The PDK used here is IHP SG13G2 with a modified .lib file: the timing, capacitance and power values were changed, while the .lef, .gds and wire RC files are unchanged. All results below are for the modified .lib, and differ from what the original PDK gives.

`src/rtl/score_keeper.sv`:
```
// Game-score controller: round-robin point-add arbitration onto a saturating score,
// followed by a fixed-latency high-score compare/commit sequence at game over.
module score_keeper #(
    parameter int N_SRC     = 4,
    parameter int SCORE_W   = 14,
    parameter int PTS_W     = 8,
    parameter int SCORE_MAX = 9999
) (
    input  logic                     lcd_clk,
    input  logic                     rst_n,
    input  logic                     game_start,
    input  logic                     game_over,
    input  logic [N_SRC-1:0]         add_req,
    input  logic [N_SRC*PTS_W-1:0]   add_pts,
    output logic [N_SRC-1:0]         add_ack,
    output logic [SCORE_W-1:0]       score,
    output logic [SCORE_W-1:0]       high_score,
    output logic                     new_record,
    output logic                     game_over_finished,
    output logic                     playing
);

    // state   | meaning
    // IDLE    | between games, score holds last result
    // PLAY    | arbitrating point adds
    // COMPARE | latch score > high_score
    // COMMIT  | update high_score / new_record
    // DONE    | game_over_finished pulse

    localparam int PTR_W = (N_SRC > 1) ? $clog2(N_SRC) : 1;

    typedef enum logic [2:0] {
        S_IDLE,
        S_PLAY,
        S_COMPARE,
        S_COMMIT,
        S_DONE
    } state_t;

    state_t             state;
    logic [PTR_W-1:0]   rr_ptr;
    logic               better;

    logic [N_SRC-1:0]   eligible;
    logic               grant_vld;
    logic [PTR_W-1:0]   grant_idx;
    logic [PTR_W-1:0]   cand_idx;
    logic [PTR_W-1:0]   ptr_next;
    logic [PTS_W-1:0]   grant_pts;
    logic [SCORE_W:0]   sum_ext;
    logic [SCORE_W-1:0] score_next;
    int                 cand;

    // Scan from highest offset down so the lowest offset from rr_ptr wins.
    always_comb begin
        eligible  = add_req & ~add_ack;
        grant_vld = 1'b0;
        grant_idx = '0;
        cand      = 0;
        cand_idx  = '0;
        for (int j = N_SRC - 1; j >= 0; j--) begin
            cand = int'(rr_ptr) + j;
            if (cand >= N_SRC) begin
                cand = cand - N_SRC;
            end
            cand_idx = PTR_W'(cand);
            if (eligible[cand_idx]) begin
                grant_vld = 1'b1;
                grant_idx = cand_idx;
            end
        end
    end

    always_comb begin
        grant_pts = add_pts[grant_idx*PTS_W +: PTS_W];
        sum_ext   = {1'b0, score} + (SCORE_W+1)'(grant_pts);
        if (sum_ext > (SCORE_W+1)'(SCORE_MAX)) begin
            score_next = SCORE_W'(SCORE_MAX);
        end else begin
            score_next = sum_ext[SCORE_W-1:0];
        end
        if (grant_idx == PTR_W'(N_SRC - 1)) begin
            ptr_next = '0;
        end else begin
            ptr_next = grant_idx + 1'b1;
        end
    end

    always_ff @(posedge lcd_clk or negedge rst_n) begin
        if (!rst_n) begin
            state              <= S_IDLE;
            rr_ptr             <= '0;
            better             <= 1'b0;
            add_ack            <= '0;
            score              <= '0;
            high_score         <= '0;
            new_record         <= 1'b0;
            game_over_finished <= 1'b0;
            playing            <= 1'b0;
        end else begin
            add_ack            <= '0;
            game_over_finished <= 1'b0;
            case (state)
                S_IDLE: begin
                    if (game_start) begin
                        score      <= '0;
                        new_record <= 1'b0;
                        playing    <= 1'b1;
                        state      <= S_PLAY;
                    end
                end
                S_PLAY: begin
                    if (game_over) begin
                        playing <= 1'b0;
                        state   <= S_COMPARE;
                    end else if (grant_vld) begin
                        score              <= score_next;
                        add_ack[grant_idx] <= 1'b1;
                        rr_ptr             <= ptr_next;
                    end
                end
                S_COMPARE: begin
                    better <= (score > high_score);
                    state  <= S_COMMIT;
                end
                S_COMMIT: begin
                    if (better) begin
                        high_score <= score;
                        new_record <= 1'b1;
                    end else begin
                        new_record <= 1'b0;
                    end
                    game_over_finished <= 1'b1;
                    state              <= S_DONE;
                end
                S_DONE: begin
                    state <= S_IDLE;
                end
                default: begin
                    state <= S_IDLE;
                end
            endcase
        end
    end

endmodule
```
`config.mk`:
```
export PLATFORM = ihp-sg13g2
export DESIGN_NAME = score_keeper
export DESIGN_NICKNAME = d
export VERILOG_FILES = /design/src/rtl/score_keeper.sv
export SDC_FILE = /design/constraint.sdc
export NUM_CORES = 1
export LEC_CHECK = 0
export ABC_AREA = 1
export BUFFER_PORTS_ARGS = -buffer_cell sg13g2_buf_2
export CAP_MARGIN = 15
export CORE_MARGIN = 24
export CORE_UTILIZATION = 35
export DETAILED_ROUTE_END_ITERATION = 6
export HOLD_SLACK_MARGIN = 0.03
export LIB_FILES = /design/modified/sg13g2_stdcell_typ_1p20V_25C.lib
export PLACE_DENSITY_LB_ADDON = 0.15
export SLEW_MARGIN = 20
export SYNTH_ARGS = -nofsm -noshare
export SYNTH_HDL_FRONTEND = slang
export SYNTH_SLANG_ARGS = --single-unit
```
`constraint.sdc`:
```
create_clock -name lcd_clk -period 1.75 [get_ports lcd_clk]
set_input_delay 0.0875 -clock lcd_clk [delete_from_list [all_inputs] [get_ports lcd_clk]]
set_output_delay 0.0875 -clock lcd_clk [all_outputs]
set_load 0.01 [all_outputs]
```
`ihp-sg13g2_excerpts/config.mk`:
```
# From ihp-sg13g2/config.mk (excerpt)
# A value set with ?= is a default, which the design's own settings replace.
export DONT_USE_CELLS += \
sg13g2_lgcp_1 \
sg13g2_sighold \
sg13g2_slgcp_1 \
sg13g2_dfrbp_2
export IO_PLACER_V ?= Metal2
export IO_PLACER_H ?= Metal3
export MIN_ROUTING_LAYER    ?= Metal2
export MAX_ROUTING_LAYER    ?= Metal5
```
`ihp-sg13g2_excerpts/tech.lef`:
```
# From ihp-sg13g2/lef/sg13g2_tech.lef (excerpt)
LAYER Metal1
  TYPE ROUTING ;
  DIRECTION HORIZONTAL ;
  PITCH 0.42 ;
  WIDTH 0.16 ;
END Metal1
LAYER Metal2
  TYPE ROUTING ;
  DIRECTION VERTICAL ;
  PITCH 0.48 ;
  WIDTH 0.20 ;
END Metal2
LAYER Metal3
  TYPE ROUTING ;
  DIRECTION HORIZONTAL ;
  PITCH 0.42 ;
  WIDTH 0.20 ;
END Metal3
LAYER Metal4
  TYPE ROUTING ;
  DIRECTION VERTICAL ;
  PITCH 0.48 ;
  WIDTH 0.20 ;
END Metal4
LAYER Metal5
  TYPE ROUTING ;
  DIRECTION HORIZONTAL ;
  PITCH 0.42 ;
  WIDTH 0.20 ;
END Metal5
# From ihp-sg13g2/lef/sg13g2_stdcell.lef (excerpt)
SITE CoreSite
  CLASS CORE ;
  SIZE 0.48 BY 3.78 ;
END CoreSite
```
`ihp-sg13g2_excerpts/setRC.tcl`:
```
# From ihp-sg13g2/setRC.tcl (excerpt)
# Resistance in kohm and capacitance in pF, per um of wire. Final timing uses extracted values instead.
set_layer_rc -layer Metal2 -resistance 2.53519E-03 -capacitance 1.69121E-04
set_layer_rc -layer Metal3 -resistance 1.54329E-03 -capacitance 1.82832E-04
set_layer_rc -layer Metal4 -resistance 6.31424E-04 -capacitance 1.66454E-04
set_layer_rc -layer Metal5 -resistance 6.84051E-04 -capacitance 8.57431E-05
set_wire_rc -signal -resistance 2.07259E-03 -capacitance 1.73072E-04
set_wire_rc -clock -resistance 2.48603E-03 -capacitance 1.44812E-04
```
`ihp-sg13g2_excerpts/modified/cells.lib`:
```
/* modified .lib (not the original values) */
/* Excerpt of the modified library that the flow read. It holds, for a selection of cell families,
   the type with the most instances after synthesis (run 1). Some cells of the worst setup path
   after synthesis (run 1) are included. Delay tables are given for some arcs of that path, cut to
   the rows and columns near its slews and loads. The other tables are samples, cut to their first
   index points. Everything else is left out. */
/* /design/modified/sg13g2_stdcell_typ_1p20V_25C.lib (modified) */
library (sg13g2_stdcell_typ_1p20V_25C) {
  delay_model : table_lookup;
  capacitive_load_unit (1,pf);
  leakage_power_unit : "1pW";
  time_unit : "1ns";
  voltage_unit : "1V";
  input_threshold_pct_fall : 50;
  input_threshold_pct_rise : 50;
  nom_voltage : 1.2;
  output_threshold_pct_fall : 50;
  output_threshold_pct_rise : 50;
  slew_lower_threshold_pct_fall : 20;
  slew_lower_threshold_pct_rise : 20;
  slew_upper_threshold_pct_fall : 80;
  slew_upper_threshold_pct_rise : 80;
  power_lut_template (POWER_7x7ds1) {
    variable_1 : input_transition_time;
    variable_2 : total_output_net_capacitance;
  }
  lu_table_template (TIMING_DELAY_7x7ds1) {
    variable_1 : input_net_transition;
    variable_2 : total_output_net_capacitance;
  }
  power_lut_template (passive_POWER_7x1ds1) {
    variable_1 : input_transition_time;
  }
  cell (sg13g2_a21oi_1) {
    area : 9.072;
    cell_leakage_power : 192.321;
    pin (Y) {
      direction : "output";
      function : "!((A1*A2)+B1)";
    }
    pin (A1) {
      direction : "input";
      capacitance : 0.00283308;
    }
    pin (A2) {
      direction : "input";
      capacitance : 0.00286652;
    }
    pin (B1) {
      direction : "input";
      capacitance : 0.00270559;
    }
  }
  cell (sg13g2_a21oi_2) {
    area : 14.5152;
    pin (Y) {
      direction : "output";
      function : "!((A1*A2)+B1)";
      timing () {
        related_pin : "A1";
        timing_sense : negative_unate;
        timing_type : combinational;
        cell_fall (TIMING_DELAY_7x7ds1) {
          index_1 ("0.0966, 0.174");
          index_2 ("0.001, 0.0468, 0.078");
          values ( \
            "0.0407833, 0.112422, 0.153803", \
            "0.0516258, 0.135993, 0.179756" \
          );
        }
      }
    }
    pin (A1) {
      direction : "input";
      capacitance : 0.00546426;
    }
    pin (A2) {
      direction : "input";
      capacitance : 0.00571546;
    }
    pin (B1) {
      direction : "input";
      capacitance : 0.0053017;
    }
  }
  cell (sg13g2_and3_1) {
    area : 12.7008;
    cell_leakage_power : 252.259;
    pin (X) {
      direction : "output";
      function : "(A*B*C)";
      timing () {
        related_pin : "A";
        timing_sense : positive_unate;
        timing_type : combinational;
        cell_rise (TIMING_DELAY_7x7ds1) {
          index_1 ("0.0186, 0.0966");
          index_2 ("0.001, 0.0234, 0.039");
          values ( \
            "0.100688, 0.185369, 0.234608", \
            "0.136304, 0.221556, 0.271117" \
          );
        }
      }
    }
    pin (A) {
      direction : "input";
      capacitance : 0.00238358;
    }
    pin (B) {
      direction : "input";
      capacitance : 0.00236355;
    }
    pin (C) {
      direction : "input";
      capacitance : 0.00237113;
    }
  }
  cell (sg13g2_buf_1) {
    area : 7.2576;
    cell_leakage_power : 147.825;
    pin (X) {
      direction : "output";
      function : "A";
    }
    pin (A) {
      direction : "input";
      capacitance : 0.00185598;
    }
  }
  cell (sg13g2_buf_8) {
    area : 23.5872;
    pin (X) {
      direction : "output";
      function : "A";
      timing () {
        related_pin : "A";
        timing_sense : positive_unate;
        timing_type : combinational;
        cell_rise (TIMING_DELAY_7x7ds1) {
          index_1 ("0.0186, 0.0966, 0.174");
          index_2 ("0.001, 0.1872, 0.312");
          values ( \
            "0.0368745, 0.0849493, 0.113901", \
            "0.0618278, 0.110679, 0.139533", \
            "0.0780622, 0.128209, 0.157001" \
          );
        }
      }
    }
    pin (A) {
      direction : "input";
      capacitance : 0.00702394;
    }
  }
  cell (sg13g2_dfrbpq_1) {
    area : 48.9888;
    cell_leakage_power : 546.252;
    pin (Q) {
      direction : "output";
      function : "IQ";
      timing () {
        related_pin : "CLK";
        timing_sense : non_unate;
        timing_type : rising_edge;
        cell_rise (TIMING_DELAY_7x7ds1) {
          index_1 ("0.0186, 0.0966");
          index_2 ("0.001, 0.0234, 0.039");
          values ( \
            "0.12505, 0.177245, 0.211898", \
            "0.155106, 0.207762, 0.242507" \
          );
        }
      }
    }
    pin (CLK) {
      direction : "input";
      capacitance : 0.00274198;
      internal_power () {
        rise_power (passive_POWER_7x1ds1) {
          index_1 ("0.0186, 0.0966, 0.174");
          values ( \
            "0.0119305, 0.0115133, 0.0115419" \
          );
        }
      }
    }
    pin (D) {
      direction : "input";
      capacitance : 0.00140542;
    }
    pin (RESET_B) {
      direction : "input";
      capacitance : 0.00503579;
    }
    ff (IQ,IQN) {
      clear : "RESET_B'";
      clocked_on : "CLK";
      next_state : "D";
    }
  }
  cell (sg13g2_inv_1) {
    area : 5.4432;
    cell_leakage_power : 107.735;
    pin (Y) {
      direction : "output";
      function : "!(A)";
      internal_power () {
        related_pin : "A";
        rise_power (POWER_7x7ds1) {
          index_1 ("0.0186, 0.0966, 0.174");
          index_2 ("0.001, 0.0234");
          values ( \
            "0.00116914, 0.00150345", \
            "0.0011688, 0.00131735", \
            "0.00131008, 0.00127447" \
          );
        }
      }
    }
    pin (A) {
      direction : "input";
      capacitance : 0.00289612;
    }
  }
  cell (sg13g2_inv_4) {
    area : 10.8864;
    pin (Y) {
      direction : "output";
      function : "!(A)";
      timing () {
        related_pin : "A";
        timing_sense : negative_unate;
        timing_type : combinational;
        cell_fall (TIMING_DELAY_7x7ds1) {
          index_1 ("0.0966, 0.174, 0.3294");
          index_2 ("0.001, 0.0936, 0.156");
          values ( \
            "0.0249446, 0.0917881, 0.121341", \
            "0.0311484, 0.118269, 0.153166", \
            "0.0388867, 0.157915, 0.202859" \
          );
        }
      }
    }
    pin (A) {
      direction : "input";
      capacitance : 0.0113333;
    }
  }
  cell (sg13g2_nand2_1) {
    area : 7.2576;
    cell_leakage_power : 134.868;
    pin (Y) {
      direction : "output";
      function : "!(A*B)";
      timing () {
        related_pin : "A";
        timing_sense : negative_unate;
        timing_type : combinational;
        cell_rise (TIMING_DELAY_7x7ds1) {
          index_1 ("0.0186, 0.0966");
          index_2 ("0.001, 0.0234");
          values ( \
            "0.0199918, 0.0764371", \
            "0.0384609, 0.113971" \
          );
        }
      }
    }
    pin (A) {
      direction : "input";
      capacitance : 0.00331882;
    }
    pin (B) {
      direction : "input";
      capacitance : 0.00342484;
    }
  }
  cell (sg13g2_nor2_1) {
    area : 7.2576;
    cell_leakage_power : 121.068;
    pin (Y) {
      direction : "output";
      function : "!(A+B)";
      internal_power () {
        related_pin : "B";
        rise_power (POWER_7x7ds1) {
          index_1 ("0.0186, 0.0966, 0.174");
          index_2 ("0.001, 0.0234");
          values ( \
            "0.00124528, 0.00147819", \
            "0.00119877, 0.00133699", \
            "0.00128468, 0.00132466" \
          );
        }
      }
    }
    pin (A) {
      direction : "input";
      capacitance : 0.0026758;
    }
    pin (B) {
      direction : "input";
      capacitance : 0.00256877;
    }
  }
  cell (sg13g2_nor2b_2) {
    area : 12.7008;
    pin (Y) {
      direction : "output";
      function : "!(A+!B_N)";
      timing () {
        related_pin : "B_N";
        timing_sense : positive_unate;
        timing_type : combinational;
        cell_fall (TIMING_DELAY_7x7ds1) {
          index_1 ("0.0186, 0.0966");
          index_2 ("0.001, 0.0468");
          values ( \
            "0.0427303, 0.079164", \
            "0.0651724, 0.102246" \
          );
        }
      }
    }
    pin (A) {
      direction : "input";
      capacitance : 0.00499105;
    }
    pin (B_N) {
      direction : "input";
      capacitance : 0.00235881;
    }
  }
  cell (sg13g2_nor3_2) {
    area : 16.3296;
    pin (Y) {
      direction : "output";
      function : "!(A+B+C)";
      timing () {
        related_pin : "C";
        timing_sense : negative_unate;
        timing_type : combinational;
        cell_fall (TIMING_DELAY_7x7ds1) {
          index_1 ("0.0186, 0.0966, 0.174");
          index_2 ("0.001, 0.0468");
          values ( \
            "0.0133686, 0.0457737", \
            "0.0264682, 0.0740912", \
            "0.0331783, 0.0952802" \
          );
        }
      }
    }
    pin (A) {
      direction : "input";
      capacitance : 0.00506853;
    }
    pin (B) {
      direction : "input";
      capacitance : 0.00506158;
    }
    pin (C) {
      direction : "input";
      capacitance : 0.00490323;
    }
  }
  cell (sg13g2_o21ai_1) {
    area : 9.072;
    cell_leakage_power : 278.608;
    pin (Y) {
      direction : "output";
      function : "!((A1+A2)*B1)";
      timing () {
        related_pin : "A2";
        timing_sense : negative_unate;
        timing_type : combinational;
        cell_rise (TIMING_DELAY_7x7ds1) {
          index_1 ("0.0186, 0.0966");
          index_2 ("0.001, 0.0234");
          values ( \
            "0.03626, 0.134146", \
            "0.0544964, 0.156235" \
          );
        }
      }
    }
    pin (A1) {
      direction : "input";
      capacitance : 0.00293325;
    }
    pin (A2) {
      direction : "input";
      capacitance : 0.00290632;
    }
    pin (B1) {
      direction : "input";
      capacitance : 0.00279238;
    }
  }
  cell (sg13g2_xnor2_1) {
    area : 14.5152;
    cell_leakage_power : 420.697;
    pin (Y) {
      direction : "output";
      function : "!(A^B)";
      timing () {
        related_pin : "A";
        timing_sense : non_unate;
        timing_type : combinational;
        cell_rise (TIMING_DELAY_7x7ds1) {
          index_1 ("0.0186, 0.0966");
          index_2 ("0.001, 0.0234, 0.039");
          values ( \
            "0.0500444, 0.171502, 0.254239", \
            "0.0753828, 0.201096, 0.284169" \
          );
        }
      }
    }
    pin (A) {
      direction : "input";
      capacitance : 0.00494718;
    }
    pin (B) {
      direction : "input";
      capacitance : 0.00447771;
    }
  }
}
```
(results with the modified .lib)
# Word-level counts from Yosys, hierarchy flattened

Index checks and enable logic that the tools add are counted.

Bits in registers: 41
Logic and storage cells: 93

Add/sub/neg operators: 9
$lt $le $gt $ge: 12
Eq/ne operators: 8
Shift-type cells: 1
Mux-type cells: 41
Bitwise gates (word level): 3
Reductions and logical operators: 10

Operator list:

| operator                                                        | number |
|---|---|
| 2-to-1 mux 14 bit                                               | 4 |
| variable part select 32 x 6 -> 8 bit                            | 1 |
| case mux 14 bit (2 select lines)                                | 1 |
| 2-to-1 mux 2 bit                                                | 9 |
| adder 14 x 8 -> 15 bit                                          | 1 |
| greater-than comparator 15 x 14 -> 1 bit, second input constant | 1 |
| < comparator 2 x 3 -> 1 bit, second input constant              | 5 |
| greater-than comparator 14 bit                                  | 1 |
| 2-to-1 mux 1 bit                                                | 14 |
| 2-to-1 mux 4 bit                                                | 3 |
| case mux 3 bit (4 select lines)                                 | 1 |
| >= comparator 3 bit, second input constant                      | 3 |
| binary-select mux 1 bit (select 2 bit)                          | 4 |
| inequality test 2 bit, second input constant                    | 4 |
| subtractor 2 x 1 -> 2 bit, second input constant                | 4 |
| adder 2 x 2 -> 3 bit, second input constant                     | 2 |
| == test 3 x 2 -> 1 bit, second input constant                   | 2 |
| 2-to-1 mux 3 bit                                                | 2 |
| AND reduction 2 bit                                             | 3 |
| AND reduction 3 bit                                             | 2 |
| AND 4 bit                                                       | 1 |
| NOT 4 bit                                                       | 1 |
| case mux 1 bit (2 select lines)                                 | 2 |
| AND reduction 4 bit                                             | 1 |
| 11 further kinds                                                | 12 |

# Longest topological paths before layout

Gate-level depths: netlist (run 1).

Depth in word-level cells: 16
Depth in mapped cells: 34

# Least setup slack after synthesis (run 1)

OpenSTA, ideal clock, no wires.

Path kind: register to register
Start point: register rr_ptr[0]
End point: register score[2]
Library setup time: 0.096 ns
Arrival: 1.279 ns
Data required time: 1.654 ns
Slack: 0.375 ns
Stages on the path, launching flop included: 32
Path buffers: 2
Period minus slack after synthesis: 1.375 ns
Cells stage by stage: dfrbpq_1 -> buf_16 -> inv_16 -> nor2_2 -> nor2_2 -> nor2b_2 -> nor2_2 -> nor2_2 -> nor2b_2 -> nor2b_2 -> nor2_2 -> inv_4 -> nor2_2 -> inv_2 -> nor2b_2 -> nor2_2 -> nand2_1 -> nor2_2 -> nor2_2 -> inv_2 -> nor2_2 -> nor2b_2 -> nor2b_2 -> nor2b_2 -> nor3_2 -> nor4_2 -> a21oi_2 -> inv_2 -> nor2b_2 -> buf_8 -> nor3_2 -> o21ai_1

Cells in the longest elaborated chain, start to end: 16

RTL lines:

| element                                                                 | line   | source |
|---|---|---|
| start, declared                                                         | 41     | `logic [PTR_W-1:0] rr_ptr;` |
| start signal, assigned                                                  | 119    | `rr_ptr <= ptr_next;` |
| adder 2 x 2 -> 3 bit                                                    | 62     | `cand = int'(rr_ptr) + j;` |
| >= comparator 3 bit / subtractor 2 x 1 -> 2 bit (equally long branches) | 63, 64 |  |
| 2-to-1 mux 2 bit                                                        | 63     | `if (cand >= N_SRC) begin` |
| binary-select mux 1 bit (select 2 bit)                                  | 67     | `if (eligible[cand_idx]) begin` |
| 2-to-1 mux 1 bit (implied by the code)                                  | 67     |  |
| 2-to-1 mux 2 bit (4 in a row)                                           | 67     |  |
| variable part select 32 x 6 -> 8 bit                                    | 75     | `grant_pts = add_pts[grant_idx*PTS_W +: PTS_W];` |
| adder 14 x 8 -> 15 bit                                                  | 76     | `sum_ext = {1'b0, score} + (SCORE_W+1)'(grant_pts);` |
| greater-than comparator 15 x 14 -> 1 bit                                | 77     | `if (sum_ext > (SCORE_W+1)'(SCORE_MAX)) begin` |
| 2-to-1 mux 14 bit                                                       | 77     |  |
| 2-to-1 mux 14 bit                                                       | 116    | `end else if (grant_vld) begin` |
| 2-to-1 mux 14 bit                                                       | 113    | `if (game_over) begin` |
| case mux 14 bit (2 select lines)                                        | 103    | `case (state)` |
| end signal, assigned                                                    | 117    | `score <= score_next;` |
| end, declared                                                           | 16     | `output logic [SCORE_W-1:0] score,` |

Several ways; a longest one is shown, not always the timed one. The select of a mux whose other input is x is not followed.
A chain may end at the register's enable or synchronous reset.

# Worst setup path after layout (run 1)

Start point: register rr_ptr[0]
End point: register score[9]

Same word-level chain as after synthesis.

# Use of the excerpt's cells after synthesis (run 1)

Cells by type:

| cell type        | number | total area (sq um) |
|---|---|---|
| nor2_1           | 97     | 704.0 |
| inv_1            | 90     | 489.9 |
| dfrbpq_1         | 41     | 2008.5 |
| a21oi_1          | 30     | 272.2 |
| nor3_2           | 17     | 277.6 |
| nor2b_2          | 16     | 203.2 |
| o21ai_1          | 15     | 136.1 |
| nand2_1          | 13     | 94.3 |
| buf_1            | 6      | 43.5 |
| a21oi_2          | 5      | 72.6 |
| inv_4            | 4      | 43.5 |
| buf_8            | 3      | 70.8 |
| xnor2_1          | 3      | 43.5 |
| and3_1           | 1      | 12.7 |
| other types (17) | 113    | 1226.1 |
| all cells        | 454    | 5698.6 |

# Slew, load and delay along the worst setup path after synthesis (run 1)

OpenSTA, ideal clock, no wires.

Path kind: register to register
Clock arrival at the launching flip-flop: 0.0000 ns

Arc by arc:

| cell type      | pins     | edge in and out | input slew (ns) | output load (pF) | cell delay (ns) |
|---|---|---|---|---|---|
| dfrbpq_1       | CLK to Q | rise to rise    | 0.0000          | 0.0142           | 0.1486 |
| buf_16         | A to X   | rise to rise    | 0.0543          | 0.0730           | 0.0578 |
| inv_16         | A to Y   | rise to fall    | 0.0221          | 0.0326           | 0.0191 |
| nor2_2         | A to Y   | fall to rise    | 0.0114          | 0.0051           | 0.0300 |
| nor2_2         | B to Y   | rise to fall    | 0.0260          | 0.0075           | 0.0184 |
| nor2b_2        | B_N to Y | fall to fall    | 0.0161          | 0.0052           | 0.0453 |
| nor2_2         | A to Y   | fall to rise    | 0.0158          | 0.0051           | 0.0309 |
| nor2_2         | B to Y   | rise to fall    | 0.0233          | 0.0096           | 0.0196 |
| nor2b_2        | A to Y   | fall to rise    | 0.0178          | 0.0051           | 0.0261 |
| nor2b_2        | A to Y   | rise to fall    | 0.0246          | 0.0096           | 0.0198 |
| nor2_2         | B to Y   | fall to rise    | 0.0199          | 0.0374           | 0.0859 |
| inv_4          | A to Y   | rise to fall    | 0.1033          | 0.0196           | 0.0392 |
| [8 not listed] | -        | -               | -               | -                | - |
| nor2_2         | B to Y   | fall to rise    | 0.0134          | 0.0024           | 0.0207 |
| nor2b_2        | B_N to Y | rise to rise    | 0.0168          | 0.0078           | 0.0595 |
| nor2b_2        | A to Y   | rise to fall    | 0.0310          | 0.0074           | 0.0192 |
| nor2b_2        | A to Y   | fall to rise    | 0.0178          | 0.0103           | 0.0355 |
| nor3_2         | C to Y   | rise to fall    | 0.0372          | 0.0145           | 0.0271 |
| nor4_2         | D to Y   | fall to rise    | 0.0275          | 0.0127           | 0.0830 |
| a21oi_2        | A1 to Y  | rise to fall    | 0.1024          | 0.0083           | 0.0531 |
| inv_2          | A to Y   | fall to rise    | 0.0366          | 0.0024           | 0.0185 |
| nor2b_2        | B_N to Y | rise to rise    | 0.0127          | 0.0123           | 0.0665 |
| buf_8          | A to X   | rise to rise    | 0.0421          | 0.0505           | 0.0572 |
| nor3_2         | C to Y   | rise to fall    | 0.0259          | 0.0027           | 0.0159 |
| o21ai_1        | A2 to Y  | fall to rise    | 0.0166          | 0.0014           | 0.0375 |

Arrival: 1.2787 ns
Data required time: 1.6539 ns
Slack: 0.3752 ns

(results with the modified .lib)
==> results of run 1 <==
area by class of cell:
type | instances | area share
Timing Repair Buffer | 98 | 0.130
Clock inverter | 7 | 0.00579
Multi-Input combinational cell | 301 | 0.445
Inverter | 102 | 0.0940
Clock buffer | 9 | 0.0199
Sequential cell | 41 | 0.305
routing by layer:
metal   share of wire  up-vias
Metal4         0.0035        0
Metal2           0.53     1271
Metal3           0.47       13
Metal5              0        -
Metal1              -     1664
report_power, final:
part	total [mW]	switching (mW)	internal, mW
clock	0.410	0.223	0.186
sequential	2.02	0.165	1.86
combinational	2.34	1.54	0.800
registers in the layout, indices dropped and copies added (netlist names):
name,flops
game_over_finished,1
rr_ptr,2
better,1
new_record,1
playing,1
score,14
state,3
high_score,14
add_ack,4
cell families after synthesis:
| kind of cell | count (synthesis) | synth area share |
|---|---|---|
| compound gates | 65 | 0.115 |
| xor+xnor | 5 | 0.0127 |
| simple gates | 231 | 0.384 |
| flops | 41 | 0.352 |
| buf+inv | 112 | 0.137 |
cell usage after synthesis, types with 2 or more instances:
cell / count
nor2_1: 97
inv_1: 90
dfrbpq_1: 41
a21oi_1: 30
nor3_1: 29
nor2_2: 19
nor2b_1: 17
nor3_2: 17
nor2b_2: 16
o21ai_1: 15
nand2_1: 13
a22oi_1: 12
nor4_1: 8
inv_2: 7
buf_1: 6
a21oi_2: 5
nand3_1: 5
inv_4: 4
nor4_2: 4
buf_8: 3
xnor2_1: 3
a221oi_1: 2
nand2b_1: 2
xor2_1: 2
worst paths after layout:
| kind | start | end | slack, ns | cells past startpoint |
|---|---|---|---|---|
| max | rr_ptr[0]$_DFFE_PN0P_ | score[9]$_DFFE_PN0P_ | 0.18 | 29 |
| min | game_start | state[0]$_DFFE_PN0P_ | 0.09 | 3 |
| max reg2reg | rr_ptr[0]$_DFFE_PN0P_ | score[9]$_DFFE_PN0P_ | 0.18 | 29 |
| min reg2reg | playing$_DFFE_PN0P_ | playing$_DFFE_PN0P_ | 0.22 | 2 |
| max in group asynchronous | rst_n | add_ack[0]$_DFF_PN0_ | 1.23 | 4 |
| min in group asynchronous | rst_n | high_score[9]$_DFFE_PN0P_ | 0.10 | 1 |
critical path: cells and delay by family, from the launching register on:
family / cells / cell delay (ns)
DFF: 1 / 0.13
AOI/OAI and AO/OA: 2 / 0.09
buffers and inverters: 5 / 0.30
and+or+nand+nor: 22 / 0.93
through the flow:
step	setup WS (ns)	setup TNS, ns	util	instances
6_report	0.180	0	0.415	558
5_1_grt	-0.00346	-0.00646	0.415	558
4_1_cts	0.0675	0	0.412	555
3_5_place_dp	0.0781	0	0.401	539
3_3_place_gp	0.110	0	0.401	539
2_1_floorplan	0.375	0	-	454
what timing repair did:
item                                    in CTS  in global routing
setup buffers                                0                  3
endpoints found under the setup margin       0                 12
gates resized for setup                      0                  5
==> metrics, run 1 <==
CORE AREA 15900 sq um; Metal4 Resource Use GR 0; DR vias/cell 5.28; register area 2010 sq um; pin count of the biggest net entering global routing 9; final wirelength 12.7 mm; starting density of the core 0.359; 1st-pass router iterations 4; most common flop cell mapped by yosys dfrbpq_1; drt wl/cell 22.8 microns; Layout fillers 1083; Multi-input gate area 2930 sq um; cell mode on critical path nor2b_2; CTS Hold Bufs 0; Yosys cell types 31; Peak supply drop 7.45 mV; CP Launch Type flip-flop; Crit path required time 1.79 ns; Fin Clk Skew 0.00470 ns; status complete, no violations; port bufs 74; busiest grt layer Metal2; CP max-delay cell dfrbpq_1; placement-stage cell area 6370 sq um; Global Route Metal2 Usage 0.133; Area contributors post-synth dfrbpq_1 (35%), nor2_1 (12%), inv_1 (8.6%); layout cell share with drive strength beyond 1 0.292; initial antenna violation count 0; mapped cell area 5700 sq um; total power 4.78 mW; most frequent cells in the layout inv_1 (97), nor2_1 (97), buf_2 (77); fmax 637 MHz; Synth Area per Inst 12.6 sq um; first-pass GRT wire length 20.1 mm; Nets 593; setup violators final 0; FF+latch count, synth 41; Tmin final 1.57 ns; Total GRT Usage 0.0568; # DRC 0; Clk pin slew, worst setup/hold paths 0.03 ns; PwrDens 726 nW/um^2; final instance area 6580 sq um; DR WL Metal3 5.95 mm; CTS tree done; htree depth 3; Arrival @ worst endpoint 1.61 ns; gpl congestion 0.544; Top Ports 75; crit share post-route 0.897; Root Buffer buf_4; CP Capture Type flip-flop; Hold WS 0.0913 ns; clock buffer depth 2; FP Rows 33; Post-Syn Nets 494; Final ANT Viol Nets 0; die width 176 microns; clock sinks 41; Die Y 176 microns; Slew @ Worst Pin 0.191 ns; critical path fanouts, max 8; post-synth top area cell dfrbpq_1; die area 30800 sq um; dpl hpwl 10.9 mm; Critical Path Max Stage Delay 0.13 ns; worst skew pair latency 0.14 ns; Mapped Cells 454; total gr overflow 0; Tapcells 0; area share of the largest cell type after synthesis 0.352; Layout area overhead 15.5%; Ys Warns 1; CTS buffer count 9; kind of critical path reg2reg; P_leak 966 nW; Final Slew Violations 0; Ant. Diodes 0; number of global-route vias before repair 3145; drt initial violations 120; max-cap violations 0; Metal2 Wirelength 6.71 mm; max-fanout violation count 0; Slew Limit Headroom 0.924; Hold Fails Final Rpt 0; Metal3 Resource Use GR 0.0975; Metal4 wire len 44 microns; register area share after synthesis 0.352; HP Class in2reg; vias post-DR 2948
Note: power is estimated with default switching activity, not from simulation.
==> inputs of run 2 (changes only) <==
CELL_PAD_IN_SITES_DETAIL_PLACEMENT = 1   (was not set)
CELL_PAD_IN_SITES_GLOBAL_PLACEMENT = 1   (was not set)
(results with the modified .lib)
==> run 2 against run 1 <==
Effect of this change: clock skew shrank 0.0022 ns; register-to-register slack lost 0.05 ns; combinational power grew 5%; setup slack lost 0.048 ns; critical path depth shrank 3; highest routed layer unchanged.
==> metrics, run 2 (synthesized netlist as in run 1, its figures left out) <==
Slew @ Worst Pin 0.183 ns (-0.00815 ns); Top Ports 75 (unchanged); HP Class in2async; Fin Clk Skew 0.00249 ns (-0.00221 ns); Metal4 wire len 113 microns (+160%); total gr overflow 0 (unchanged); drt initial violations 107 (-11%); die width 176 microns (unchanged); layout cell share with drive strength beyond 1 0.310 (+0.0183); PwrDens 730 nW/um^2 (+0.50%); # DRC 0 (unchanged); max-fanout violation count 0 (unchanged); Clk pin slew, worst setup/hold paths 0.03 ns (about the same); 1st-pass router iterations 4 (unchanged); clock buffer depth 2 (unchanged); worst skew pair latency 0.14 ns (about the same); Metal2 Wirelength 7.16 mm (+6.6%); max-cap violations 0 (unchanged); Tmin final 1.62 ns (+0.0482 ns); Arrival @ worst endpoint 1.65 ns (+0.04 ns); DR vias/cell 5.44 (+3.0%); pin count of the biggest net entering global routing 9 (unchanged); Sw Ratio 0.407 (+0.00310); clock sinks 41 (unchanged); CORE AREA 15900 sq um (unchanged); htree depth 3 (unchanged); gpl congestion 0.534 (-1.7%); Logic pwr share 0.501 (+0.010); starting density of the core 0.359 (unchanged); setup violators final 0 (unchanged); Layout area overhead 17.5%; clock share of power 0.083 (-0.003); kind of critical path reg2reg; initial antenna violation count 0 (unchanged); critical path fanouts, max 7 (-1); first-pass GRT wire length 21.3 mm (+6.0%); Critical Path Max Stage Delay 0.16 ns (+0.03 ns); P_int 2.89 mW (+1.7%); CP max-delay cell dfrbpq_2; final wirelength 13.8 mm (+8.7%); Root Buffer buf_4; drt wl/cell 24.4 microns (+7.0%); number of buffers and inverters on the critical path 8 (+3); vias post-DR 3084 (+4.6%); kind of cell adding the most delay to the critical path simple AND/OR/NAND/NOR gates; most common cell after layout, fill and taps aside inv_1; DR WL Metal3 6.55 mm (+10%); port bufs 74 (unchanged); status complete, no violations; CTS tree done; most frequent cells in the layout inv_1 (95), nor2_1 (94), buf_2 (80); Worst Slack Setup Final 0.132 ns (-0.0482 ns); worst slack, placed 0.0746 ns (-0.00354 ns); CP Capture Type flip-flop; cell mode on critical path nor3_2; sequential share of power 0.416 (-0.008); Final Slew Violations 0 (unchanged); Die Y 176 microns (unchanged); Top Registers high_score x14, score x14, add_ack x4; CP Launch Type flip-flop; Peak supply drop 6.63 mV (-11%); CTS Hold Bufs 0 (unchanged); Crit path required time 1.79 ns (about the same); Tapcells 0 (unchanged); dpl hpwl 11.7 mm (+8.1%); P_leak 881 nW (-8.8%); CTS buffer count 9 (unchanged); fmax 618 MHz (-3.0%); NetSw 1.99 mW (+3.0%); Hold WS 0.101 ns (+0.00950 ns); FP Rows 33 (unchanged); Slew Limit Headroom 0.927 (+0.00325); die area 30800 sq um (unchanged); total power 4.88 mW (+2.3%); crit share post-route 0.925 (+0.0276); number of global-route vias before repair 3302 (+5.0%); Ant. Diodes 0 (unchanged); Hold Fails Final Rpt 0 (unchanged); Total GRT Usage 0.0601 (+0.00329); Nets 602 (+1.5%); Final ANT Viol Nets 0 (unchanged)
[run 2: cell types whose count changed in the layout (fill, tap and decap cells not counted), moves of 3 or more]
cell / previous run / this run
buf_1: 20 / 24
buf_2: 77 / 80
nor2_1: 97 / 94
nor2_2: 19 / 22
[run 2: worst paths after layout]
| path | endpoint | cells past startpoint | startpoint | slack (ns) |
|---|---|---|---|---|
| min reg2reg | playing$_DFFE_PN0P_ | 2 | playing$_DFFE_PN0P_ | 0.22 |
| max | score[8]$_DFFE_PN0P_ | 26 | rr_ptr[0]$_DFFE_PN0P_ | 0.13 |
| max reg2reg | score[8]$_DFFE_PN0P_ | 26 | rr_ptr[0]$_DFFE_PN0P_ | 0.13 |
| max in group asynchronous | score[3]$_DFFE_PN0P_ | 3 | rst_n | 1.36 |
| min in group lcd_clk | state[0]$_DFFE_PN0P_ | 3 | game_start | 0.10 |
| min | high_score[8]$_DFFE_PN0P_ | 1 | rst_n | 0.10 |
[run 2: per-layer routing]
layer / part of all wire / GRT usage / up-vias
Metal1: - / - / 1675
Metal2: 0.52 / 0.139 / 1391
Metal3: 0.47 / 0.105 / 18
Metal4: 0.0082 / 0 / 0
Metal5: 0 / 0 / -
[run 2: repair_timing]
item	in CTS	in global routing
gates resized for setup	0	19
setup buffers	0	11
endpoints found under the setup margin	0	12
[run 2: final cells by class]
class / instances / area (sq um)
multi-input combinational: 301 / 2940
sequential: 41 / 2010
fill: 1221 / 9170
timing repair buffer: 107 / 953
clock inverter: 7 / 38.1
inverter: 102 / 622
clock buffer: 9 / 131
[run 2: stage by stage]
step                      TNS (ns)  instance area, sq um   util  cells
after global placement           0                  6380  0.402    540
final                            0                  6700  0.422    567
after floorplan                  0                  5700      -    454
after detailed placement         0                  6380  0.402    540
after global routing       -0.0833                  6700  0.422    567
after CTS                        0                  6540  0.412    556
[run 2: worst register-to-register path, delay by kind of cell (launching register included)]
kind            cells  stage delay, ns
compound gates      3            0.17
buf+inv             8            0.38
flops               1            0.16
simple gates       15            0.79
[run 2: power groups by stage]
stage | Sequential, mW | Combinational (mW) | Clock [mW]
after floorplan | 2.05 | 1.66 | 0
after global placement | 2.05 | 2.33 | 0
after detailed placement | 2.05 | 2.38 | 0
after CTS | 2.04 | 2.39 | 0.423
after global routing | 2.07 | 2.82 | 0.460
final | 2.03 | 2.45 | 0.406
==> inputs of run 3 (changes only) <==
CORE_UTILIZATION = 42   (was 35)
(results with the modified .lib)
==> run 3 against run 2 <==
Effect of this change: hold slack worse by 0.0046 ns; largest power group unchanged; largest cell class unchanged; power is 2.6% higher; register-to-register slack worse by 0.04 ns; sequential cell count stayed put; first-iteration DRC count is 34% higher.
==> metrics, run 3 (synthesized netlist as in run 1, its figures left out) <==
die width 164 microns (-6.3%); Ant. Diodes 0 (unchanged); Crit path required time 1.78 ns (about the same); P_leak 594 nW (-33%); Hold Fails Final Rpt 0 (unchanged); htree depth 3 (unchanged); CP Capture Type flip-flop; Layout fillers 1017 (-17%); Final Slew Violations 0 (unchanged); die area 27100 sq um (-12%); dpl hpwl 11.9 mm (+1.4%); pin count of the biggest net entering global routing 9 (unchanged); HP Class in2async; cell mode on critical path nor2_2; starting density of the core 0.433 (+0.0735); max-cap violations 0 (unchanged); kind of critical path reg2reg; crit share post-route 0.945 (+0.0200); worst skew pair latency 0.14 ns (about the same); Top Registers high_score x14, score x14, add_ack x4; FP Rows 30 (-9.1%); total gr overflow 0 (unchanged); Clk pin slew, worst setup/hold paths 0.03 ns (about the same); CTS Hold Bufs 0 (unchanged); CTS buffer count 9 (unchanged); Tmin final 1.65 ns (+0.0350 ns); initial antenna violation count 0 (unchanged); fmax 605 MHz (-2.1%); Total GRT Usage 0.0711 (+0.0111); Top Ports 75 (unchanged); Critical R2R Launch rr_ptr[0]$_DFFE_PN0P_; status complete, no violations; CP max-delay cell dfrbpq_1; most frequent cells in the layout inv_1 (95), nor2_1 (94), buf_2 (80); Slew @ Worst Pin 0.203 ns (+0.0200 ns); clock sinks 41 (unchanged); Critical Path Max Stage Delay 0.15 ns (about the same); 1st-pass router iterations 4 (unchanged); vias post-DR 3150 (+2.1%); Crit Reg-Reg Endpoint score[1]$_DFFE_PN0P_; final wirelength 14.1 mm (+1.9%); Peak supply drop 5.02 mV (-24%); setup violators final 0 (unchanged); drt initial violations 143 (+34%); port bufs 74 (unchanged); R2R setup slack 0.1 ns (-0.04 ns); gpl congestion 0.538 (+0.64%); CTS tree done; Tapcells 0 (unchanged); Root Buffer buf_4; Final ANT Viol Nets 0 (unchanged); Slew Limit Headroom 0.919 (-0.00798); first-pass GRT wire length 22.1 mm (+3.5%); most common cell after layout, fill and taps aside inv_1; critical path fanouts, max 8 (+1); Worst Slack Setup Final 0.0969 ns (-0.0350 ns); number of buffers and inverters on the critical path 7 (-1); clock buffer depth 2 (unchanged); max-fanout violation count 0 (unchanged); reg2reg path depth 30 (+15%); CORE AREA 13200 sq um (-17%); # DRC 0 (unchanged); layout cell share with drive strength beyond 1 0.312 (+0.00133); CP Launch Type flip-flop; Layout area overhead 18.4%; drt wl/cell 24.6 microns (+1.2%); final core occ 0.512 (+0.0904); worst slack, placed 0.0479 ns (-0.0267 ns); Arrival @ worst endpoint 1.69 ns (+0.04 ns); PwrDens 743 nW/um^2 (+1.8%); Fin Clk Skew 0.00613 ns (+0.00364 ns); Die Y 164 microns (-6.3%); DR vias/cell 5.52 (+1.4%); number of global-route vias before repair 3320 (+0.55%); Nets 606 (+0.66%); kind of cell adding the most delay to the critical path simple AND/OR/NAND/NOR gates
==> run 3: power by group <==
group	switching (mW)	total (mW)	internal (mW)
Clock	0.217	0.403	0.186
Sequential	0.172	2.03	1.86
Combinational	1.69	2.58	0.891
Total	2.08	5.01	2.94
==> run 3: how the worst max path moves through the flow <==
stage                               start              endpoint  slack [ns]  cells after the start
finish              rr_ptr[0]$_DFFE_PN0P_  score[1]$_DFFE_PN0P_         0.1                     30
global route        rr_ptr[0]$_DFFE_PN0P_  score[4]$_DFFE_PN0P_       -0.05                     29
CTS                 rr_ptr[0]$_DFFE_PN0P_  score[7]$_DFFE_PN0P_        0.04                     31
detailed placement  rr_ptr[0]$_DFFE_PN0P_  score[7]$_DFFE_PN0P_        0.05                     31
global placement    rr_ptr[0]$_DFFE_PN0P_  score[7]$_DFFE_PN0P_        0.11                     28
floorplan           rr_ptr[0]$_DFFE_PN0P_  score[2]$_DFFE_PN0P_        0.38                     31
==> run 3: repair_timing <==
item                       CTS  global route
setup buffers                0            16
resized for setup            0            19
setup endpoints to repair    0            12
==> run 3: cell type report <==
class	instances	area, sq um	share of cell area
clock buffer	9	131	0.0194
clock inverter	7	38.1	0.00565
timing repair buffer	111	982	0.145
multi-input combinational	301	2970	0.440
inverter	102	622	0.0922
sequential	41	2010	0.298
==> run 3: per-layer routing <==
layer / GRT usage / wire length [microns]
Metal2: 0.178 / 7750
Metal3: 0.113 / 6160
Metal4: 0 / 165
Metal5: 0 / 0
==> run 3: worst reg2reg max path, delay by kind of cell, from the launching register on <==
family	cells	stage delay [ns]
compound gates	2	0.12
buf+inv	7	0.36
flops	1	0.15
simple gates	21	0.91
==> run 3: metrics by stage <==
| step | setup TNS (ns) | cells | area, sq um | power (mW) | hold slack [ns] |
|---|---|---|---|---|---|
| after floorplan | 0 | 454 | 5700 | 3.71 | 0.165 |
| after global placement | 0 | 539 | 6370 | 4.38 | 0.216 |
| after detailed placement | 0 | 539 | 6370 | 4.46 | 0.214 |
| after CTS | 0 | 555 | 6540 | 4.88 | 0.0898 |
| after global routing | -0.459 | 571 | 6750 | 5.48 | 0.0830 |
| final | 0 | 571 | 6750 | 5.01 | 0.0962 |
